Note: the PDK is modified. The flow below ran on ASAP7 with modified .lib files, in which the cells' delays, pin capacitances and power were randomly rescaled. The results are therefore not those of the original ASAP7. The other PDK files (.lef, .gds, wire RC) are unchanged.

--- config.mk ---
export PLATFORM = asap7
export DESIGN_NAME = conv_map_sequencer
export DESIGN_NICKNAME = d
export VERILOG_FILES = /design/src/rtl/conv_map_sequencer.sv
export SDC_FILE = /design/constraint.sdc
export NUM_CORES = 1
export LEC_CHECK = 0
export BUFFER_PORTS_ARGS = -buffer_cell BUFx2_ASAP7_75t_R
export CAP_MARGIN = 5
export CORE_ASPECT_RATIO = 1.1
export CORE_MARGIN = 1
export CORE_UTILIZATION = 29
export CORNER = TC
export DETAILED_ROUTE_END_ITERATION = 8
export HOLD_SLACK_MARGIN = 12.0
export MAX_ROUTING_LAYER = M5
export PLACE_DENSITY = 0.49
export SLEW_MARGIN = 10
export SYNTH_ARGS = -nofsm -noshare
export SYNTH_HDL_FRONTEND = slang
export SYNTH_SLANG_ARGS = --single-unit
export TC_NLDM_LIB_FILES = /design/modified/asap7sc7p5t_AO_RVT_TT_nldm_211120.lib /design/modified/asap7sc7p5t_INVBUF_RVT_TT_nldm_220122.lib /design/modified/asap7sc7p5t_OA_RVT_TT_nldm_211120.lib /design/modified/asap7sc7p5t_SIMPLE_RVT_TT_nldm_211120.lib /design/modified/asap7sc7p5t_SEQ_RVT_TT_nldm_220123.lib
export TNS_END_PERCENT = 30
--- constraint.sdc ---
# times in ps, capacitances in fF
create_clock -name clk -period 220 [get_ports clk]
set_input_delay 44 -clock clk [delete_from_list [all_inputs] [get_ports clk]]
set_output_delay 44 -clock clk [all_outputs]
set_load 0.5 [all_outputs]
--- src/rtl/conv_map_sequencer.sv ---
// conv_map_sequencer: walks every valid-padding, stride-1 window origin of a
// MAP_H x MAP_W feature map in raster order. For each origin it issues the
// coordinates to the window buffer and samples the convolution-point result
// after CONV_LAT cycles. The result is then offered downstream with its linear
// output address and an end-of-map flag.
//
// Handshake: a result transfers on a rising clk edge where out_valid and
// out_ready are both high. out_valid is only raised in OUT, and out_data,
// out_addr and out_last stay frozen until that transfer. out_ready has no
// effect at any other time.
module conv_map_sequencer #(
   parameter int BITWIDTH = 16,
   parameter int MAP_W    = 28,
   parameter int MAP_H    = 28,
   parameter int CONV_LAT = 1,
   parameter int COORD_W  = 8,
   parameter int ADDR_W   = 16
) (
   input  logic                clk,
   input  logic                rst,
   input  logic                start,
   input  logic                abort,
   output logic                busy,
   output logic                done,
   output logic                win_valid,
   output logic [COORD_W-1:0]  win_row,
   output logic [COORD_W-1:0]  win_col,
   input  logic [BITWIDTH-1:0] conv_value,
   output logic                out_valid,
   input  logic                out_ready,
   output logic [BITWIDTH-1:0] out_data,
   output logic [ADDR_W-1:0]   out_addr,
   output logic                out_last,
   output logic [2:0]          dbg_state
);

   // Last valid window origin: OUT_W-1 = MAP_W-5, OUT_H-1 = MAP_H-5.
   localparam logic [COORD_W-1:0] LAST_COL = COORD_W'(MAP_W - 5);
   localparam logic [COORD_W-1:0] LAST_ROW = COORD_W'(MAP_H - 5);
   localparam logic [3:0]         LAT_LOAD = 4'(CONV_LAT);

   typedef enum logic [2:0] {
      S_IDLE  = 3'd0,
      S_ISSUE = 3'd1,
      S_WAIT  = 3'd2,
      S_OUT   = 3'd3,
      S_DONE  = 3'd4
   } state_t;

   state_t                state;
   state_t                state_nxt;
   logic [COORD_W-1:0]    row;
   logic [COORD_W-1:0]    col;
   logic [ADDR_W-1:0]     addr;
   logic [3:0]            lat;
   logic                  at_last;
   logic                  sample;
   logic                  xfer;
   logic                  cancel;

   assign at_last   = (row == LAST_ROW) && (col == LAST_COL);
   // abort is meaningless while idle, so it only cancels an active pass
   assign cancel    = abort && (state != S_IDLE);

   assign win_row   = row;
   assign win_col   = col;
   assign out_addr  = addr;
   assign out_last  = out_valid && at_last;
   assign dbg_state = state;

   // State register
   always_ff @(posedge clk) begin
      if (rst) state <= S_IDLE;
      else     state <= state_nxt;
   end

   // Next-state decode and per-state strobes
   always_comb begin
      state_nxt = state;
      busy      = 1'b1;
      done      = 1'b0;
      win_valid = 1'b0;
      out_valid = 1'b0;
      sample    = 1'b0;
      xfer      = 1'b0;
      case (state)
         S_IDLE: begin
            busy = 1'b0;
            if (start) state_nxt = S_ISSUE;
         end
         S_ISSUE: begin
            win_valid = 1'b1;
            state_nxt = S_WAIT;
         end
         S_WAIT: begin
            if (lat == 4'd1) begin
               sample    = 1'b1;
               state_nxt = S_OUT;
            end
         end
         S_OUT: begin
            out_valid = 1'b1;
            if (out_ready) begin
               xfer      = 1'b1;
               state_nxt = at_last ? S_DONE : S_ISSUE;
            end
         end
         S_DONE: begin
            done      = 1'b1;
            state_nxt = S_IDLE;
         end
         default: state_nxt = S_IDLE;
      endcase
      // abort beats any concurrent handshake; the pass simply ends
      if (cancel) state_nxt = S_IDLE;
   end

   // Coordinate, address, latency counters and the result register
   always_ff @(posedge clk) begin
      if (rst) begin
         row      <= '0;
         col      <= '0;
         addr     <= '0;
         lat      <= '0;
         out_data <= '0;
      end else if (cancel) begin
         row  <= '0;
         col  <= '0;
         addr <= '0;
         lat  <= '0;
      end else begin
         case (state)
            S_IDLE: begin
               row  <= '0;
               col  <= '0;
               addr <= '0;
            end
            S_ISSUE: lat <= LAT_LOAD;
            S_WAIT: begin
               lat <= lat - 4'd1;
               if (sample) out_data <= conv_value;
            end
            S_OUT: begin
               if (xfer && !at_last) begin
                  addr <= addr + ADDR_W'(1);
                  if (col == LAST_COL) begin
                     col <= '0;
                     row <= row + COORD_W'(1);
                  end else begin
                     col <= col + COORD_W'(1);
                  end
               end
            end
            default: ;
         endcase
      end
   end

endmodule
--- asap7_excerpts/config.mk ---
# Excerpt of asap7/config.mk
# A value set with ?= is a default, which the design's own settings replace.
export DONT_USE_CELLS          = *x1p*_ASAP7* *xp*_ASAP7*
export DONT_USE_CELLS          += SDF* ICG*
export IO_PLACER_H             ?= M4
export IO_PLACER_V             ?= M5
export PLACE_DENSITY ?= 0.60
export MIN_ROUTING_LAYER       ?= M2
export MIN_CLK_ROUTING_LAYER   ?= M4
export MAX_ROUTING_LAYER       ?= M7
--- asap7_excerpts/tech.lef ---
# Excerpt of asap7/lef/asap7_tech_1x_201209.lef
LAYER M1
  TYPE ROUTING ;
  DIRECTION VERTICAL ;
  PITCH 0.036 ;
  WIDTH 0.018 ;
END M1
LAYER M2
  TYPE ROUTING ;
  DIRECTION HORIZONTAL ;
  WIDTH 0.018 ;
  PITCH 0.045 0.036 ;
END M2
LAYER M3
  TYPE ROUTING ;
  DIRECTION VERTICAL ;
  PITCH 0.036 ;
  WIDTH 0.018 ;
END M3
LAYER M4
  TYPE ROUTING ;
  DIRECTION HORIZONTAL ;
  PITCH 0.048 ;
  WIDTH 0.024 ;
END M4
LAYER M5
  TYPE ROUTING ;
  DIRECTION VERTICAL ;
  PITCH 0.048 ;
  WIDTH 0.024 ;
END M5
LAYER M6
  TYPE ROUTING ;
  DIRECTION HORIZONTAL ;
  PITCH 0.064 ;
  WIDTH 0.032 ;
END M6
LAYER M7
  TYPE ROUTING ;
  DIRECTION VERTICAL ;
  PITCH 0.064 ;
  WIDTH 0.032 ;
  TYPE ROUTING ;
  DIRECTION VERTICAL ;
END M7
# Excerpt of asap7/lef/asap7sc7p5t_28_R_1x_220121a.lef
SITE asap7sc7p5t
  CLASS CORE ;
  SIZE 0.054 BY 0.270 ;
END asap7sc7p5t
--- asap7_excerpts/setRC.tcl ---
# Excerpt of asap7/setRC.tcl
# Resistance in kohm and capacitance in fF, per um of wire. Final timing uses extracted values instead.
set_layer_rc -layer M2 -resistance 4.62311E-02 -capacitance 1.84542E-01
set_layer_rc -layer M3 -resistance 3.63251E-02 -capacitance 1.53955E-01
set_layer_rc -layer M4 -resistance 2.03083E-02 -capacitance 1.89434E-01
set_layer_rc -layer M5 -resistance 1.93005E-02 -capacitance 1.71593E-01
set_layer_rc -layer M6 -resistance 1.18619E-02 -capacitance 1.76146E-01
set_layer_rc -layer M7 -resistance 1.25311E-02 -capacitance 1.47030E-01
set_wire_rc -signal -resistance 3.23151E-02 -capacitance 1.73323E-01
set_wire_rc -clock -resistance 5.13971E-02 -capacitance 1.44549E-01
--- asap7_excerpts/modified/cells.lib ---
/* Modified .lib (not the original ASAP7 values) */
/* An excerpt, not the whole library; the values are the modified ones that the flow read. Cells:
   for some kinds of gate, the type with the most total area after synthesis (run 1). Some cells of
   the worst setup path after layout (run 1) are included. Delay tables are given for some arcs of
   that path, cut to the rows and columns near its slews and loads. The other tables are samples,
   cut to their first index points. All files have the units and conditions of the first. Everything
   else is left out. */
/* /design/modified/asap7sc7p5t_AO_RVT_TT_nldm_211120.lib (modified) */
library (asap7sc7p5t_AO_RVT_TT_nldm_211120) {
  delay_model : table_lookup;
  capacitive_load_unit (1,ff);
  leakage_power_unit : "1pW";
  time_unit : "1ps";
  voltage_unit : "1V";
  nom_voltage : 0.7;
  lu_table_template (delay_template_7x7_x1) {
    variable_1 : input_net_transition;
    variable_2 : total_output_net_capacitance;
  }
  cell (AO21x1_ASAP7_75t_R) {
    area : 0.08748;
    leakage_power () {
      value : 131.04;
    }
    pin (Y) {
      direction : output;
      function : "(A1 * A2) + (B)";
      timing () {
        related_pin : "A1";
        timing_sense : positive_unate;
        timing_type : combinational;
        cell_rise (delay_template_7x7_x1) {
          index_1 ("5, 10");
          index_2 ("0.72, 1.44, 2.88");
          values ( \
            "14.3042, 17.1118, 22.2134", \
            "15.2547, 18.0609, 23.1578" \
          );
        }
      }
    }
    pin (A1) {
      direction : input;
      capacitance : 0.544905;
      rise_capacitance : 0.544905;
      fall_capacitance : 0.536529;
    }
    pin (A2) {
      direction : input;
      capacitance : 0.55862;
      rise_capacitance : 0.55862;
      fall_capacitance : 0.558218;
    }
    pin (B) {
      direction : input;
      capacitance : 0.559322;
      rise_capacitance : 0.55322;
      fall_capacitance : 0.559322;
    }
  }
}
/* /design/modified/asap7sc7p5t_INVBUF_RVT_TT_nldm_220122.lib (modified) */
library (asap7sc7p5t_INVBUF_RVT_TT_nldm_211120) {
  lu_table_template (delay_template_7x7_x1) {
    variable_1 : input_net_transition;
    variable_2 : total_output_net_capacitance;
  }
  power_lut_template (power_template_7x7_x1) {
    variable_1 : input_transition_time;
    variable_2 : total_output_net_capacitance;
  }
  cell (BUFx2_ASAP7_75t_R) {
    area : 0.0729;
    leakage_power () {
      value : 160.983;
    }
    pin (Y) {
      direction : output;
      function : "A";
      internal_power () {
        related_pin : "A";
        rise_power (power_template_7x7_x1) {
          index_1 ("5, 10, 20");
          index_2 ("1.44, 2.88, 5.76");
          values ( \
            "0.0973241, 0.101978, 0.106181", \
            "0.0952829, 0.0995506, 0.10431", \
            "0.0910342, 0.0937586, 0.0968145" \
          );
        }
      }
    }
    pin (A) {
      direction : input;
      capacitance : 0.416738;
      rise_capacitance : 0.416738;
      fall_capacitance : 0.416699;
    }
  }
  cell (BUFx6f_ASAP7_75t_R) {
    area : 0.1458;
    pin (Y) {
      direction : output;
      function : "A";
      timing () {
        related_pin : "A";
        timing_sense : positive_unate;
        timing_type : combinational;
        cell_rise (delay_template_7x7_x1) {
          index_1 ("5, 10");
          index_2 ("2.88, 5.76");
          values ( \
            "9.54779, 11.1218", \
            "10.6729, 12.2437" \
          );
        }
      }
    }
    pin (A) {
      direction : input;
      capacitance : 0.938239;
      rise_capacitance : 0.937318;
      fall_capacitance : 0.938239;
    }
  }
  cell (INVx1_ASAP7_75t_R) {
    area : 0.04374;
    leakage_power () {
      value : 61.9021;
    }
    pin (Y) {
      direction : output;
      function : "!A";
      timing () {
        related_pin : "A";
        timing_sense : negative_unate;
        timing_type : combinational;
        cell_rise (delay_template_7x7_x1) {
          index_1 ("5, 10, 20");
          index_2 ("0.72, 1.44");
          values ( \
            "4.28243, 6.10158", \
            "5.3936, 7.20186", \
            "7.18778, 9.46653" \
          );
        }
      }
      internal_power () {
        related_pin : "A";
        rise_power (power_template_7x7_x1) {
          index_1 ("5, 10");
          index_2 ("0.72, 1.44, 2.88");
          values ( \
            "0.0936135, 0.0960629, 0.0977176", \
            "0.0895025, 0.0918133, 0.0925209" \
          );
        }
      }
    }
    pin (A) {
      direction : input;
      capacitance : 0.440149;
      rise_capacitance : 0.440149;
      fall_capacitance : 0.439949;
    }
  }
}
/* /design/modified/asap7sc7p5t_OA_RVT_TT_nldm_211120.lib (modified) */
library (asap7sc7p5t_OA_RVT_TT_nldm_211120) {
  lu_table_template (delay_template_7x7_x1) {
    variable_1 : input_net_transition;
    variable_2 : total_output_net_capacitance;
  }
  cell (OA211x2_ASAP7_75t_R) {
    area : 0.11664;
    leakage_power () {
      value : 171.122;
    }
    pin (Y) {
      direction : output;
      function : "(A1 * B * C) + (A2 * B * C)";
      timing () {
        related_pin : "A1";
        timing_sense : positive_unate;
        timing_type : combinational;
        cell_rise (delay_template_7x7_x1) {
          index_1 ("5, 10");
          index_2 ("1.44, 2.88, 5.76");
          values ( \
            "19.5369, 22.6461, 27.8372", \
            "20.5833, 23.6964, 28.8814" \
          );
        }
      }
    }
    pin (A1) {
      direction : input;
      capacitance : 0.390474;
      rise_capacitance : 0.386498;
      fall_capacitance : 0.390474;
    }
    pin (A2) {
      direction : input;
      capacitance : 0.413526;
      rise_capacitance : 0.413321;
      fall_capacitance : 0.413526;
    }
    pin (B) {
      direction : input;
      capacitance : 0.31505;
      rise_capacitance : 0.31505;
      fall_capacitance : 0.310039;
    }
    pin (C) {
      direction : input;
      capacitance : 0.323563;
      rise_capacitance : 0.323563;
      fall_capacitance : 0.316685;
    }
  }
}
/* /design/modified/asap7sc7p5t_SIMPLE_RVT_TT_nldm_211120.lib (modified) */
library (asap7sc7p5t_SIMPLE_RVT_TT_nldm_211120) {
  lu_table_template (delay_template_7x7_x1) {
    variable_1 : input_net_transition;
    variable_2 : total_output_net_capacitance;
  }
  cell (AND3x1_ASAP7_75t_R) {
    area : 0.08748;
    leakage_power () {
      value : 197.49;
    }
    pin (Y) {
      direction : output;
      function : "(A * B * C)";
      timing () {
        related_pin : "C";
        timing_sense : positive_unate;
        timing_type : combinational;
        cell_rise (delay_template_7x7_x1) {
          index_1 ("10, 20, 40");
          index_2 ("0.72, 1.44");
          values ( \
            "22.0988, 25.5043", \
            "23.6926, 27.0892", \
            "26.3333, 29.8132" \
          );
        }
      }
    }
    pin (A) {
      direction : input;
      capacitance : 0.395136;
      rise_capacitance : 0.394698;
      fall_capacitance : 0.395136;
    }
    pin (B) {
      direction : input;
      capacitance : 0.37052;
      rise_capacitance : 0.37052;
      fall_capacitance : 0.362538;
    }
    pin (C) {
      direction : input;
      capacitance : 0.370034;
      rise_capacitance : 0.370034;
      fall_capacitance : 0.361316;
    }
  }
  cell (NAND2x1_ASAP7_75t_R) {
    area : 0.08748;
    leakage_power () {
      value : 152.363;
    }
    pin (Y) {
      direction : output;
      function : "(!A) + (!B)";
      timing () {
        related_pin : "A";
        timing_sense : negative_unate;
        timing_type : combinational;
        cell_rise (delay_template_7x7_x1) {
          index_1 ("5, 10, 20");
          index_2 ("0.72, 1.44, 2.88");
          values ( \
            "9.75447, 12.5408, 17.9754", \
            "11.3669, 14.2448, 19.6612", \
            "14.8057, 17.6292, 23.1128" \
          );
        }
      }
    }
    pin (A) {
      direction : input;
      capacitance : 0.762441;
      rise_capacitance : 0.762441;
      fall_capacitance : 0.734558;
    }
    pin (B) {
      direction : input;
      capacitance : 0.762555;
      rise_capacitance : 0.761409;
      fall_capacitance : 0.762555;
    }
  }
  cell (NOR2x1_ASAP7_75t_R) {
    area : 0.08748;
    leakage_power () {
      value : 112.426;
    }
    pin (Y) {
      direction : output;
      function : "(!A * !B)";
    }
    pin (A) {
      direction : input;
      capacitance : 0.961306;
      rise_capacitance : 0.925193;
      fall_capacitance : 0.961306;
    }
    pin (B) {
      direction : input;
      capacitance : 0.976493;
      rise_capacitance : 0.976493;
      fall_capacitance : 0.974122;
    }
  }
  cell (NOR2x2_ASAP7_75t_R) {
    area : 0.1458;
    pin (Y) {
      direction : output;
      function : "(!A * !B)";
      timing () {
        related_pin : "A";
        timing_sense : negative_unate;
        timing_type : combinational;
        cell_rise (delay_template_7x7_x1) {
          index_1 ("10, 20, 40");
          index_2 ("1.44, 2.88");
          values ( \
            "10.6039, 13.426", \
            "12.91, 16.062", \
            "15.9879, 19.7717" \
          );
        }
      }
    }
    pin (A) {
      direction : input;
      capacitance : 1.85356;
      rise_capacitance : 1.78813;
      fall_capacitance : 1.85356;
    }
    pin (B) {
      direction : input;
      capacitance : 1.9688;
      rise_capacitance : 1.9688;
      fall_capacitance : 1.96178;
    }
  }
  cell (OR3x1_ASAP7_75t_R) {
    area : 0.08748;
    leakage_power () {
      value : 110.641;
    }
    pin (Y) {
      direction : output;
      function : "(A) + (B) + (C)";
      timing () {
        related_pin : "A";
        timing_sense : positive_unate;
        timing_type : combinational;
        cell_rise (delay_template_7x7_x1) {
          index_1 ("5, 10, 20");
          index_2 ("0.72, 1.44, 2.88");
          values ( \
            "8.91415, 10.9645, 14.8611", \
            "10.0369, 12.0834, 15.9861", \
            "11.9631, 14.0146, 17.9216" \
          );
        }
      }
    }
    pin (A) {
      direction : input;
      capacitance : 0.496868;
      rise_capacitance : 0.496868;
      fall_capacitance : 0.495106;
    }
    pin (B) {
      direction : input;
      capacitance : 0.464572;
      rise_capacitance : 0.455064;
      fall_capacitance : 0.464572;
    }
    pin (C) {
      direction : input;
      capacitance : 0.464812;
      rise_capacitance : 0.454417;
      fall_capacitance : 0.464812;
    }
  }
  cell (XNOR2x2_ASAP7_75t_R) {
    area : 0.16038;
    leakage_power () {
      value : 279.114;
    }
    pin (Y) {
      direction : output;
      function : "(A * B) + (!A * !B)";
      timing () {
        related_pin : "A";
        timing_sense : positive_unate;
        timing_type : combinational;
        when : "B";
        cell_rise (delay_template_7x7_x1) {
          index_1 ("5, 10, 20");
          index_2 ("1.44, 2.88");
          values ( \
            "23.9082, 27.943", \
            "25.1688, 29.2031", \
            "27.6232, 31.6442" \
          );
        }
      }
    }
    pin (A) {
      direction : input;
      capacitance : 0.885116;
      rise_capacitance : 0.881238;
      fall_capacitance : 0.885116;
    }
    pin (B) {
      direction : input;
      capacitance : 0.855717;
      rise_capacitance : 0.855717;
      fall_capacitance : 0.760551;
    }
  }
}
/* /design/modified/asap7sc7p5t_SEQ_RVT_TT_nldm_220123.lib (modified) */
library (asap7sc7p5t_SEQ_RVT_TT_nldm_220123) {
  lu_table_template (delay_template_7x7) {
    variable_1 : input_net_transition;
    variable_2 : total_output_net_capacitance;
  }
  power_lut_template (passive_power_template_7x1) {
    variable_1 : input_transition_time;
  }
  cell (DFFHQNx1_ASAP7_75t_R) {
    area : 0.2916;
    leakage_power () {
      value : 342.308;
    }
    pin (QN) {
      direction : output;
      function : "IQN";
      timing () {
        related_pin : "CLK";
        timing_sense : non_unate;
        timing_type : rising_edge;
        cell_fall (delay_template_7x7) {
          index_1 ("10, 20");
          index_2 ("0.72, 1.44, 2.88, 5.76");
          values ( \
            "32.5234, 36.1329, 41.8713, 50.4458", \
            "34.7806, 38.3912, 44.1285, 52.705" \
          );
        }
      }
    }
    pin (CLK) {
      direction : input;
      capacitance : 0.389284;
      rise_capacitance : 0.389063;
      fall_capacitance : 0.389284;
      internal_power () {
        when : "(!D * !QN)";
        fall_power (passive_power_template_7x1) {
          index_1 ("5, 10, 20");
          values ( \
            "0.413163, 0.410692, 0.406444" \
          );
        }
      }
    }
    pin (D) {
      direction : input;
      capacitance : 0.458234;
      rise_capacitance : 0.458234;
      fall_capacitance : 0.455679;
    }
    ff (IQN,IQNN) {
      clocked_on : "CLK";
      next_state : "!D";
    }
  }
}
(results with the modified .lib)
* The excerpt's cells in the synthesized netlist (run 1)
** Instances and area
- DFFHQNx1 :: count 55, area 16.038 um^2
- BUFx2 :: count 40, area 2.916 um^2
- INVx1 :: count 62, area 2.712 um^2
- OA211x2 :: count 22, area 2.566 um^2
- AND3x1 :: count 24, area 2.100 um^2
- AO21x1 :: count 23, area 2.012 um^2
- NAND2x1 :: count 23, area 2.012 um^2
- OR3x1 :: count 12, area 1.050 um^2
- NOR2x1 :: count 11, area 0.962 um^2
- BUFx6f :: count 3, area 0.437 um^2
- XNOR2x2 :: count 2, area 0.321 um^2
- NOR2x2 :: count 1, area 0.146 um^2
- other types (21) :: count 99, area 11.285 um^2
- total :: count 377, area 44.556 um^2

* Worst setup path after layout (run 1), arc by arc
Extracted parasitics: loads include the wires, and delays are computed at the effective capacitance, not at the whole load.
** Start of the path
- Path kind :: register to output
- Launch clock arrival :: 36.3 ps
** Arc by arc
- DFFHQNx1 :: timing arc CLK->QN, edge in and out rise->fall, wire delay to the input 0.0 ps, input slew 17.1 ps, fanout 2, output load 2.44 fF, cell delay 41.6 ps
- NOR2x2 :: timing arc A->Y, edge in and out fall->rise, wire delay to the input 0.2 ps, input slew 22.5 ps, fanout 2, output load 1.09 fF, cell delay 12.5 ps
- AND3x1 :: timing arc C->Y, edge in and out rise->rise, wire delay to the input 0.1 ps, input slew 13.2 ps, fanout 1, output load 0.55 fF, cell delay 21.8 ps
- AND4x1 :: timing arc A->Y, edge in and out rise->rise, wire delay to the input 0.0 ps, input slew 10.1 ps, fanout 2, output load 1.62 fF, cell delay 29.7 ps
- AND5x2 :: timing arc A->Y, edge in and out rise->rise, wire delay to the input 0.2 ps, input slew 20.8 ps, fanout 2, output load 1.58 fF, cell delay 31.9 ps
- AND2x4 :: timing arc B->Y, edge in and out rise->rise, wire delay to the input 0.3 ps, input slew 15.7 ps, fanout 2, output load 1.68 fF, cell delay 18.6 ps
- BUFx6f :: timing arc A->Y, edge in and out rise->rise, wire delay to the input 0.2 ps, input slew 8.3 ps, fanout 1, output load 0.95 fF, cell delay 9.2 ps
** At the end point
- Arrival :: 202.6 ps
- Required time :: 176.0 ps
- Setup slack :: -26.6 ps

(results with the modified .lib)
==> flow_summary.toml, run 1 <==
[status]
result_of_the_run = "finished with violations"
violations_in_the_final_reports = "setup timing"

[sta]
layout_worst_path_cycle_share_pct = 112
achievable-frequency_mhz = 4050
unrepaired_setup_endpoints_after_global_routing = "true"
final_hold_violating_endpoints = 0
fin_crit_ps = 247
pin_slew_with_the_least_headroom_to_its_limit_ps = 59.0
whs_ps = 27.0
clock-skew-final_ps = 2.98
setup-violations-final = 1
timing.slew.headroom_pct = 81.6
worst_slack_ps = -26.6
timing_max_transition_violations_final = 0

[cells_and_area]
finalNetCount = 470
layout.core_utilization_pct = 35.8
multi_input_comb_area_um2 = 22.3
mostFrequentLayoutCell = "BUFx2_ASAP7_75t_R"
post_layout_inst_area_um2 = 53.5
final_cell_mix = "76 x BUFx2_ASAP7_75t_R, 62 x INVx1_ASAP7_75t_R, 55 x DFFHQNx1_ASAP7_75t_R"
proportion_of_layout_cells_with_a_drive_suffix_above_1_pct = 42.9
area_growth_pct = 20.1
layout.area.seq_um2 = 16.0
n_fill_cell = 754
number_of_diodes_added_for_antenna_fixing = 0

[setup_path]
worst-endpoint-arrival_ps = 203
timing.rr.start = "win_col[0]"
worstSetupEndpointType = "output pin"
worst-endpoint-required_ps = 176
timing.critical_path.to = "out_last"
timing.critical_path.from_type = "register"
critPathLaunch = "win_col[0]"
cp_max_fo = 2
timing.rr.end = "win_row[5]"
reg2reg_setup_slack_ps = 5
criticalPathCategory = "reg -> out"
rr_worst_depth = 8

[placed_design]
gp_congestion = 0.558
portBuffers = 76
dpl-instance-area_um2 = 52.1
detailedPlace.worstSlack_ps = 0.277
dpl.hpwl_um = 747

[synth]
number_of_synthesized_register_bits = 55
syn_inst = 377
ys_async_sr_fraction_pct = 0
synthesized_nets = 398
synth.area.top_cells = "DFFHQNx1_ASAP7_75t_R 36%, BUFx2_ASAP7_75t_R 6.5%, INVx1_ASAP7_75t_R 6.1%, OA211x2_ASAP7_75t_R 5.8%, OA21x2_ASAP7_75t_R 5.3%"
yosysSeqAreaShare_pct = 36.0
avg_synthesized_cell_area_um2 = 0.118
netlist.area_leader.share_pct = 36.0
synth_cell_types = 33
synthesis.yosys.warnings = 1
yosys.area.top_type = "DFFHQNx1_ASAP7_75t_R"
syn-cell-area_um2 = 44.6
synth_top_flop_cell = "DFFHQNx1_ASAP7_75t_R"

[die]
std_cell_rows = 47
placeableCoreArea_um2 = 149
initial_core_util_pct = 29.8
design.portCount = 77
die_w_um = 13.8
die_height_um = 15
design.die.area_um2 = 207

[routing]
drt_iter0_markers = 48
wire_per_inst_um = 1.82
route.m4.wl_um = 73
route.top_layer_used = "M5"
routedLengthm2_um = 428
drt-pass1-iter-count = 4
via_per_inst = 6.19
final_antenna_net_count = 0
m3_wirelength_um = 443
num_vias = 3369
totalWireLength_um = 992
drc = 0

[global_routing]
overflow = 0
track_usage_pct = 7.70
grt_first_pass_wirelength_mm = 1.57
maximum_number_of_pins_on_one_net_before_global_route_repair = 33
number_of_global_route_vias_before_repair = 3203

[flow_run]
maxCapViolations = 0

[clock_network]
cts-root-buf = "BUFx4_ASAP7_75t_R"
cts_hold_buf = 0
htreeDepth = 2
cts_tree = "done"
worstSkewPairLatency_ps = 38
clk_path_buf_depth = 2
clock_buffers_created_by_tritoncts = 5
clkSlewWorstSetupHoldPaths_ps = 20
clock-sinks = 55

[power_and_ir_drop]
power.switching_fraction_pct = 36.3
part_of_the_total_power_dissipated_in_the_clock_network_pct = 23.8
internal-power_w = 0.000319
power_per_cell_area_nw_per_um2 = 9360
leakage_nw = 71.7
seq_power_share_pct = 46.7
vdd_drop_max_v = 0.00244
p_comb_share_pct = 29.5
switchingPower_w = 0.000182

[min_path]
hold_path_class = "in -> reg"
[cell families after synthesis]
| family | share of synthesized area, % |
|---|---|
| compound gates | 22.5 |
| flops | 36.0 |
| xor+xnor | 1.11 |
| simple gates | 25.9 |
| buf+inv | 14.5 |
[synth_stat cells (3+ instances only)]
cell / instances
AO21x1_ASAP7_75t_R: 23
OR3x1_ASAP7_75t_R: 12
AOI21x1_ASAP7_75t_R: 10
DFFHQNx1_ASAP7_75t_R: 55
OR4x1_ASAP7_75t_R: 10
INVx1_ASAP7_75t_R: 62
OAI21x1_ASAP7_75t_R: 6
NOR2x1_ASAP7_75t_R: 11
BUFx6f_ASAP7_75t_R: 3
OA211x2_ASAP7_75t_R: 22
NAND2x1_ASAP7_75t_R: 23
BUFx2_ASAP7_75t_R: 40
OR2x2_ASAP7_75t_R: 6
AO32x1_ASAP7_75t_R: 6
AND4x1_ASAP7_75t_R: 7
AND2x2_ASAP7_75t_R: 10
OA21x2_ASAP7_75t_R: 23
AND3x1_ASAP7_75t_R: 24
[critical path, stage by stage, from the launching register on]
cell                  delay (ps)
DFFHQNx1_ASAP7_75t_R          42
NOR2x2_ASAP7_75t_R            13
AND3x1_ASAP7_75t_R            22
AND4x1_ASAP7_75t_R            30
AND5x2_ASAP7_75t_R            32
AND2x4_ASAP7_75t_R            19
BUFx6f_ASAP7_75t_R             9
[flip-flops by register name, indices dropped and copies added (netlist names)]
name       cells
out_addr      16
win_row        8
win_col        8
lat            4
out_data      16
dbg_state      3
[area by class of cell]
| cell class | instances | area share [%] |
|---|---|---|
| clock buffer | 6 | 1.09 |
| clock inverter | 2 | 0.436 |
| inverter | 64 | 5.29 |
| multi-input combinational | 213 | 41.7 |
| sequential | 55 | 30.0 |
| tap | 94 | 5.12 |
| timing repair buffer | 110 | 16.4 |
[what timing repair did]
item / 4_1_cts / 5_1_grt
hold endpoints to repair: 0 / 0
gates resized for setup: 3 / 0
endpoints found under the setup margin: 2 / 24
setup buffers: 3 / 2
pin swaps: 8 / 7
gates cloned: 0 / 1
[power groups by stage]
stage / registers [W] / logic [W] / clock network, W
after global placement: 0.000242 / 0.000148 / 0
after CTS: 0.000234 / 0.000149 / 0.000127
after floorplan: 0.000240 / 0.000116 / 0
after global routing: 0.000234 / 0.000158 / 0.000135
final: 0.000234 / 0.000148 / 0.000119
after detailed placement: 0.000242 / 0.000148 / 0
[stage by stage]
step	power (W)	TNS, ps	cells
6_report	0.000501	-26.6	544
5_1_grt	0.000527	-41.9	544
4_1_cts	0.000510	-28.2	542
3_5_place_dp	0.000391	0	531
3_3_place_gp	0.000390	0	531
2_1_floorplan	0.000356	0	377
[metal layers]
layer | vias to the layer above | global-route usage (%)
M6 | 0 | -
M1 | 1383 | -
M4 | 42 | 2.22
M2 | 1763 | 13.6
M7 | - | -
M3 | 181 | 10.6
M5 | 0 | 2.65
[worst min-delay path by stage]
stage	slack [ps]	cells after the start	start	end
6_report	27	2	conv_value[11]	out_data[11]
5_1_grt	24	2	conv_value[11]	out_data[11]
4_1_cts	25	2	conv_value[11]	out_data[11]
3_5_place_dp	47	2	lat[3]	lat[3]
3_3_place_gp	47	2	lat[3]	lat[3]
2_1_floorplan	45	2	lat[3]	lat[3]
Power figures use the tool's default switching activity.
==> inputs of run 2 (changes only) <==
- clock period: 220 -> 240 ps (I/O delays scaled with it)
(results with the modified .lib)
==> run 2 against run 1 <==
  * The run still ends with setup timing unresolved
  * Via count is 3.7% lower
  * Utilization is 0.32 points lower
  * Routed wire length is 3.1% lower
  * Clock skew is 0.79 ps lower
  * Die area stayed put
  * Hold slack better by 2.5 ps
  * Setup slack better by 16 ps
  * Global-route usage is 0.22 points lower
  * Non-clock buffer count is 14 lower
  * Sequential power is 8% lower
  * Final area is 0.90% lower
  * Critical path depth stayed put
  * Critical path type unchanged
  * Highest routed layer unchanged
==> flow_summary.toml, run 2 (synthesis gave the netlist of run 1 again) <==
[status]
result_of_the_run = "finished with violations"
violations_in_the_final_reports = "setup timing"

[global_routing]
track_usage_pct = 7.49
number_of_global_route_vias_before_repair = 3140
grt_first_pass_wirelength_mm = 1.52
overflow = 0
maximum_number_of_pins_on_one_net_before_global_route_repair = 33

[clock_network]
worstSkewPairLatency_ps = 38
clk_path_buf_depth = 2
cts_tree = "done"
cts-root-buf = "BUFx4_ASAP7_75t_R"
clock_buffers_created_by_tritoncts = 5
clock-sinks = 55
cts_hold_buf = 0
htreeDepth = 2
clkSlewWorstSetupHoldPaths_ps = 21

[cells_and_area]
post_layout_inst_area_um2 = 53.0
finalNetCount = 455
proportion_of_layout_cells_with_a_drive_suffix_above_1_pct = 41.1
mostFrequentLayoutCell = "BUFx2_ASAP7_75t_R"
layout.area.seq_um2 = 16.0
number_of_diodes_added_for_antenna_fixing = 0
multi_input_comb_area_um2 = 22.2
final_cell_mix = "75 x BUFx2_ASAP7_75t_R, 62 x INVx1_ASAP7_75t_R, 55 x DFFHQNx1_ASAP7_75t_R"
area_growth_pct = 19.0
n_fill_cell = 751

[setup_path]
worst-endpoint-required_ps = 192
timing.critical_path.from_type = "register"
rr_worst_depth = 7
reg2reg_setup_slack_ps = 13
worst-endpoint-arrival_ps = 203
cp_max_fo = 2
worstSetupEndpointType = "output pin"
criticalPathCategory = "reg -> out"

[power_and_ir_drop]
leakage_nw = 69.7
power_per_cell_area_nw_per_um2 = 9380
p_comb_share_pct = 25.5
part_of_the_total_power_dissipated_in_the_clock_network_pct = 31.1
switchingPower_w = 0.000167
total_power_w = 0.000497
vdd_drop_max_v = 0.00254
internal-power_w = 0.000330
power.switching_fraction_pct = 33.7
seq_power_share_pct = 43.4

[routing]
totalWireLength_um = 961
routedLengthm2_um = 421
drc = 0
m3_wirelength_um = 438
drt-pass1-iter-count = 3
final_antenna_net_count = 0
num_vias = 3246
route.m4.wl_um = 55
drt_iter0_markers = 74
wire_per_inst_um = 1.82
via_per_inst = 6.14

[sta]
layout_worst_path_cycle_share_pct = 105
clock-skew-final_ps = 2.19
final_hold_violating_endpoints = 0
achievable-frequency_mhz = 3980
unrepaired_setup_endpoints_after_global_routing = "true"
worst_slack_ps = -11.0
timing.slew.headroom_pct = 81.6
timing_max_transition_violations_final = 0
setup-violations-final = 1
fin_crit_ps = 251
whs_ps = 29.5
pin_slew_with_the_least_headroom_to_its_limit_ps = 58.9

[placed_design]
detailedPlace.worstSlack_ps = 13.3
dpl-instance-area_um2 = 50.6
portBuffers = 76
dpl.hpwl_um = 729
gp_congestion = 0.556

[min_path]
hold_path_class = "in -> reg"
timing.hold.worst_path_depth = 2

[die]
die_w_um = 13.8
die_height_um = 15
std_cell_rows = 47
initial_core_util_pct = 29.8
design.portCount = 77
design.die.area_um2 = 207
placeableCoreArea_um2 = 149

[flow_run]
maxCapViolations = 0
[run 2: layout make-up]
cell class,count,area share [%]
Clock buffer,7,2.61
Clock inverter,1,0.605
Inverter,64,5.34
Multi-Input combinational cell,212,41.9
Sequential cell,55,30.3
Tap cell,94,5.17
Timing Repair Buffer,96,14.1
[run 2: power groups by stage]
stage	logic, W	registers (W)	clock network (W)
finish	0.000127	0.000216	0.000154
global route	0.000137	0.000216	0.000166
CTS	0.000130	0.000216	0.000159
detailed placement	0.000129	0.000223	0
global placement	0.000129	0.000224	0
floorplan	0.000107	0.000220	0
[run 2: timing repair]
item,4_1_cts,5_1_grt
setup endpoints to repair,1,1
gates resized for setup,3,0
setup buffers,4,1
pin swaps,3,0
[run 2: final timing paths]
| kind | end | start |
|---|---|---|
| min reg2reg | lat[3] | lat[3] |
| max reg2reg | out_addr[14] | win_col[0] |
| max | out_last | win_col[1] |
| min | out_data[9] | conv_value[9] |
[run 2: layer usage]
metal	vias to the layer above	part of all wire, %	track usage [%]
M7	-	0	-
M5	0	4.7	2.34
M6	0	0	-
M4	41	5.7	2.41
M2	1727	44	12.8
M3	128	46	10.7
M1	1350	-	-
[run 2: critical path, stage by stage, from the launching register on]
cell and delay (ps):
DFFHQNx1_ASAP7_75t_R 42, NOR2x2_ASAP7_75t_R 12, AND3x1_ASAP7_75t_R 21, AND4x1_ASAP7_75t_R 29
AND5x2_ASAP7_75t_R 32, AND2x4_ASAP7_75t_R 19, BUFx6f_ASAP7_75t_R 9
[run 2: metrics by stage]
step,utilization (%),std cells,TNS [ps]
CTS,35.4,528,-11.9
global route,35.5,529,-19.3
detailed placement,33.9,516,0
global placement,33.9,516,0
floorplan,-,377,0
finish,35.5,529,-11.0
==> inputs of run 3 (changes only) <==
==> constraint.sdc (replaced) <==
# times in ps, capacitances in fF
create_clock -name clk -period 240 [get_ports clk]
set_input_delay 0 -clock clk [delete_from_list [all_inputs] [get_ports clk]]
set_output_delay 0 -clock clk [all_outputs]
set_load 0.5 [all_outputs]
(results with the modified .lib)
==> run 3 against run 2 <==
  * Power shrank 1.4%
  * Final area is 6.9% higher
  * First-iteration DRC count down 30%
  * Routed wire length up 4.9%
  * Cell count up 11%
  * Via count is 8.2% higher
  * Non-clock buffer count up 60
  * Flip-flop and latch count unchanged
  * Highest routed layer unchanged
  * Die area is the same
  * The flow now finishes without violations
  * Utilization increased by 2.5 points
==> flow_summary.toml, run 3 (synthesis gave the netlist of run 1 again) <==
[setup_path]
cp_slowest_stage_delay_ps = 42
cp_max_fo = 6
crit_path_cell_trace = "BUFx3 > NOR2x2 > AND3x1 > AND4x1 > AND5x1 > AND2x4 > BUFx2"
reg2reg_setup_slack_ps = 15
timing.rr.start = "win_row[2]"
worst-endpoint-required_ps = 240
worstSetupEndpointType = "output pin"
worst-endpoint-arrival_ps = 230
rr_worst_depth = 6
criticalPathCategory = "reg -> out"
critPathSlowestCell = "AND5x1_ASAP7_75t_R"
timing.rr.end = "out_addr[14]"
timing.critical_path.from_type = "register"

[cells_and_area]
number_of_diodes_added_for_antenna_fixing = 0
mostFrequentLayoutCell = "BUFx2_ASAP7_75t_R"
finalNetCount = 515
proportion_of_layout_cells_with_a_drive_suffix_above_1_pct = 48.1
layout.core_utilization_pct = 37.9
final_cell_mix = "137 x BUFx2_ASAP7_75t_R, 62 x INVx1_ASAP7_75t_R, 55 x DFFHQNx1_ASAP7_75t_R"
area_growth_pct = 27.2
finish.cell_count_without_fillers = 589

[routing]
drt-pass1-iter-count = 4
final_antenna_net_count = 0
totalWireLength_mm = 1.01
drc = 0
num_vias = 3513
route.m4.wl_um = 70
m3_wirelength_um = 494
wire_per_inst_um = 1.71
routedLengthm2_um = 412
via_per_inst = 5.96
drt_iter0_markers = 52

[clock_network]
clock-sinks = 55
clock_buffers_created_by_tritoncts = 5
clk_path_buf_depth = 2
clkSlewWorstSetupHoldPaths_ps = 19
cts-root-buf = "BUFx4_ASAP7_75t_R"
cts_tree = "done"
worstSkewPairLatency_ps = 38
htreeDepth = 2
cts_resized = 0

[sta]
layout_worst_path_cycle_share_pct = 96.0
pin_slew_with_the_least_headroom_to_its_limit_ps = 63.9
whs_ps = 13.0
timing_max_transition_violations_final = 0
final_hold_violating_endpoints = 0
setup-tns-final_ps = 0
unrepaired_setup_endpoints_after_global_routing = "false"
setup-violations-final = 0
clock-skew-final_ps = 2.87
timing.slew.headroom_pct = 80.0
achievable-frequency_mhz = 4340
fin_crit_ps = 230

[global_routing]
maximum_number_of_pins_on_one_net_before_global_route_repair = 33
number_of_global_route_vias_before_repair = 3505
overflow = 0
track_usage_pct = 7.79
grt_first_pass_wirelength_mm = 1.61

[die]
die_height_um = 15
std_cell_rows = 47
design.die.area_um2 = 207
placeableCoreArea_um2 = 149
design.portCount = 77
initial_core_util_pct = 29.8
die_w_um = 13.8

[min_path]
hold_path.startpoint = "abort"
hold_worst_path_end = "win_row[5]"
hold_path_class = "in -> reg"
timing.hold.worst_path_depth = 4

[power_and_ir_drop]
p_comb_share_pct = 29.0
vdd_drop_max_v = 0.00217
seq_power_share_pct = 43.6
power_per_cell_area_nw_per_um2 = 8650
switchingPower_w = 0.000173
power.switching_fraction_pct = 35.3
internal-power_w = 0.000317
leakage_nw = 73.9
part_of_the_total_power_dissipated_in_the_clock_network_pct = 27.5

[flow_run]
maxCapViolations = 0

[placed_design]
dpl.hpwl_um = 727
portBuffers = 76
gp_congestion = 0.550
placed_cells = 518

[status]
result_of_the_run = "complete, no violations"
## run 3: metal layers
metal	track usage (%)	part of all wire, %	up-vias
M3	12.3	49	157
M7	-	0	-
M2	12.6	41	1846
M4	2.50	6.9	39
M6	-	0	0
M5	1.68	3.1	0
M1	-	-	1471
## run 3: through the flow
step                total power [W]  cell area [um2]  setup slack [ps]
floorplan                  0.000326             44.6              31.9
global placement           0.000354             50.7              18.1
detailed placement         0.000354             50.7              15.2
CTS                        0.000496             56.5             0.527
global route               0.000515             56.7             0.425
finish                     0.000490             56.7              9.66
## run 3: final cells by class
class	count	area, um2
inverters	64	2.83
fillers	778	92.7
clock buffers	6	0.948
repair buffers	156	11.6
well taps	94	2.74
clock inverters	2	0.437
multi-input cells	212	22.0
flip-flops and latches	55	16.0
## run 3: timing repair
item	4_1_cts	5_1_grt
gates cloned	0	0
hold buffers	59	2
setup buffers	1	1
endpoints found under the setup margin	1	1
endpoints found under the hold margin	30	2
## run 3: power by group through the flow
stage / combinational, W / sequential, W / clock, W
6_report: 0.000142 / 0.000213 / 0.000135
5_1_grt: 0.000154 / 0.000214 / 0.000148
4_1_cts: 0.000144 / 0.000213 / 0.000139
3_5_place_dp: 0.000133 / 0.000221 / 0
3_3_place_gp: 0.000133 / 0.000221 / 0
2_1_floorplan: 0.000107 / 0.000220 / 0
## run 3: worst max-delay path, delay by kind of cell, from the launching register on
family,cells,cell delay (ps)
buf+inv,2,27
flops,1,36
simple gates,5,129
## run 3: worst max-delay path by stage
stage,from,to,slack (ps),cells after the start
2_1_floorplan,win_row[2],out_addr[8],32,8
3_3_place_gp,win_col[0],dbg_state[2],18,7
3_5_place_dp,win_row[2],win_row[1],15,6
4_1_cts,win_col[1],out_last,0.5,7
5_1_grt,win_col[0],out_last,0.4,7
6_report,win_col[0],out_last,10,7
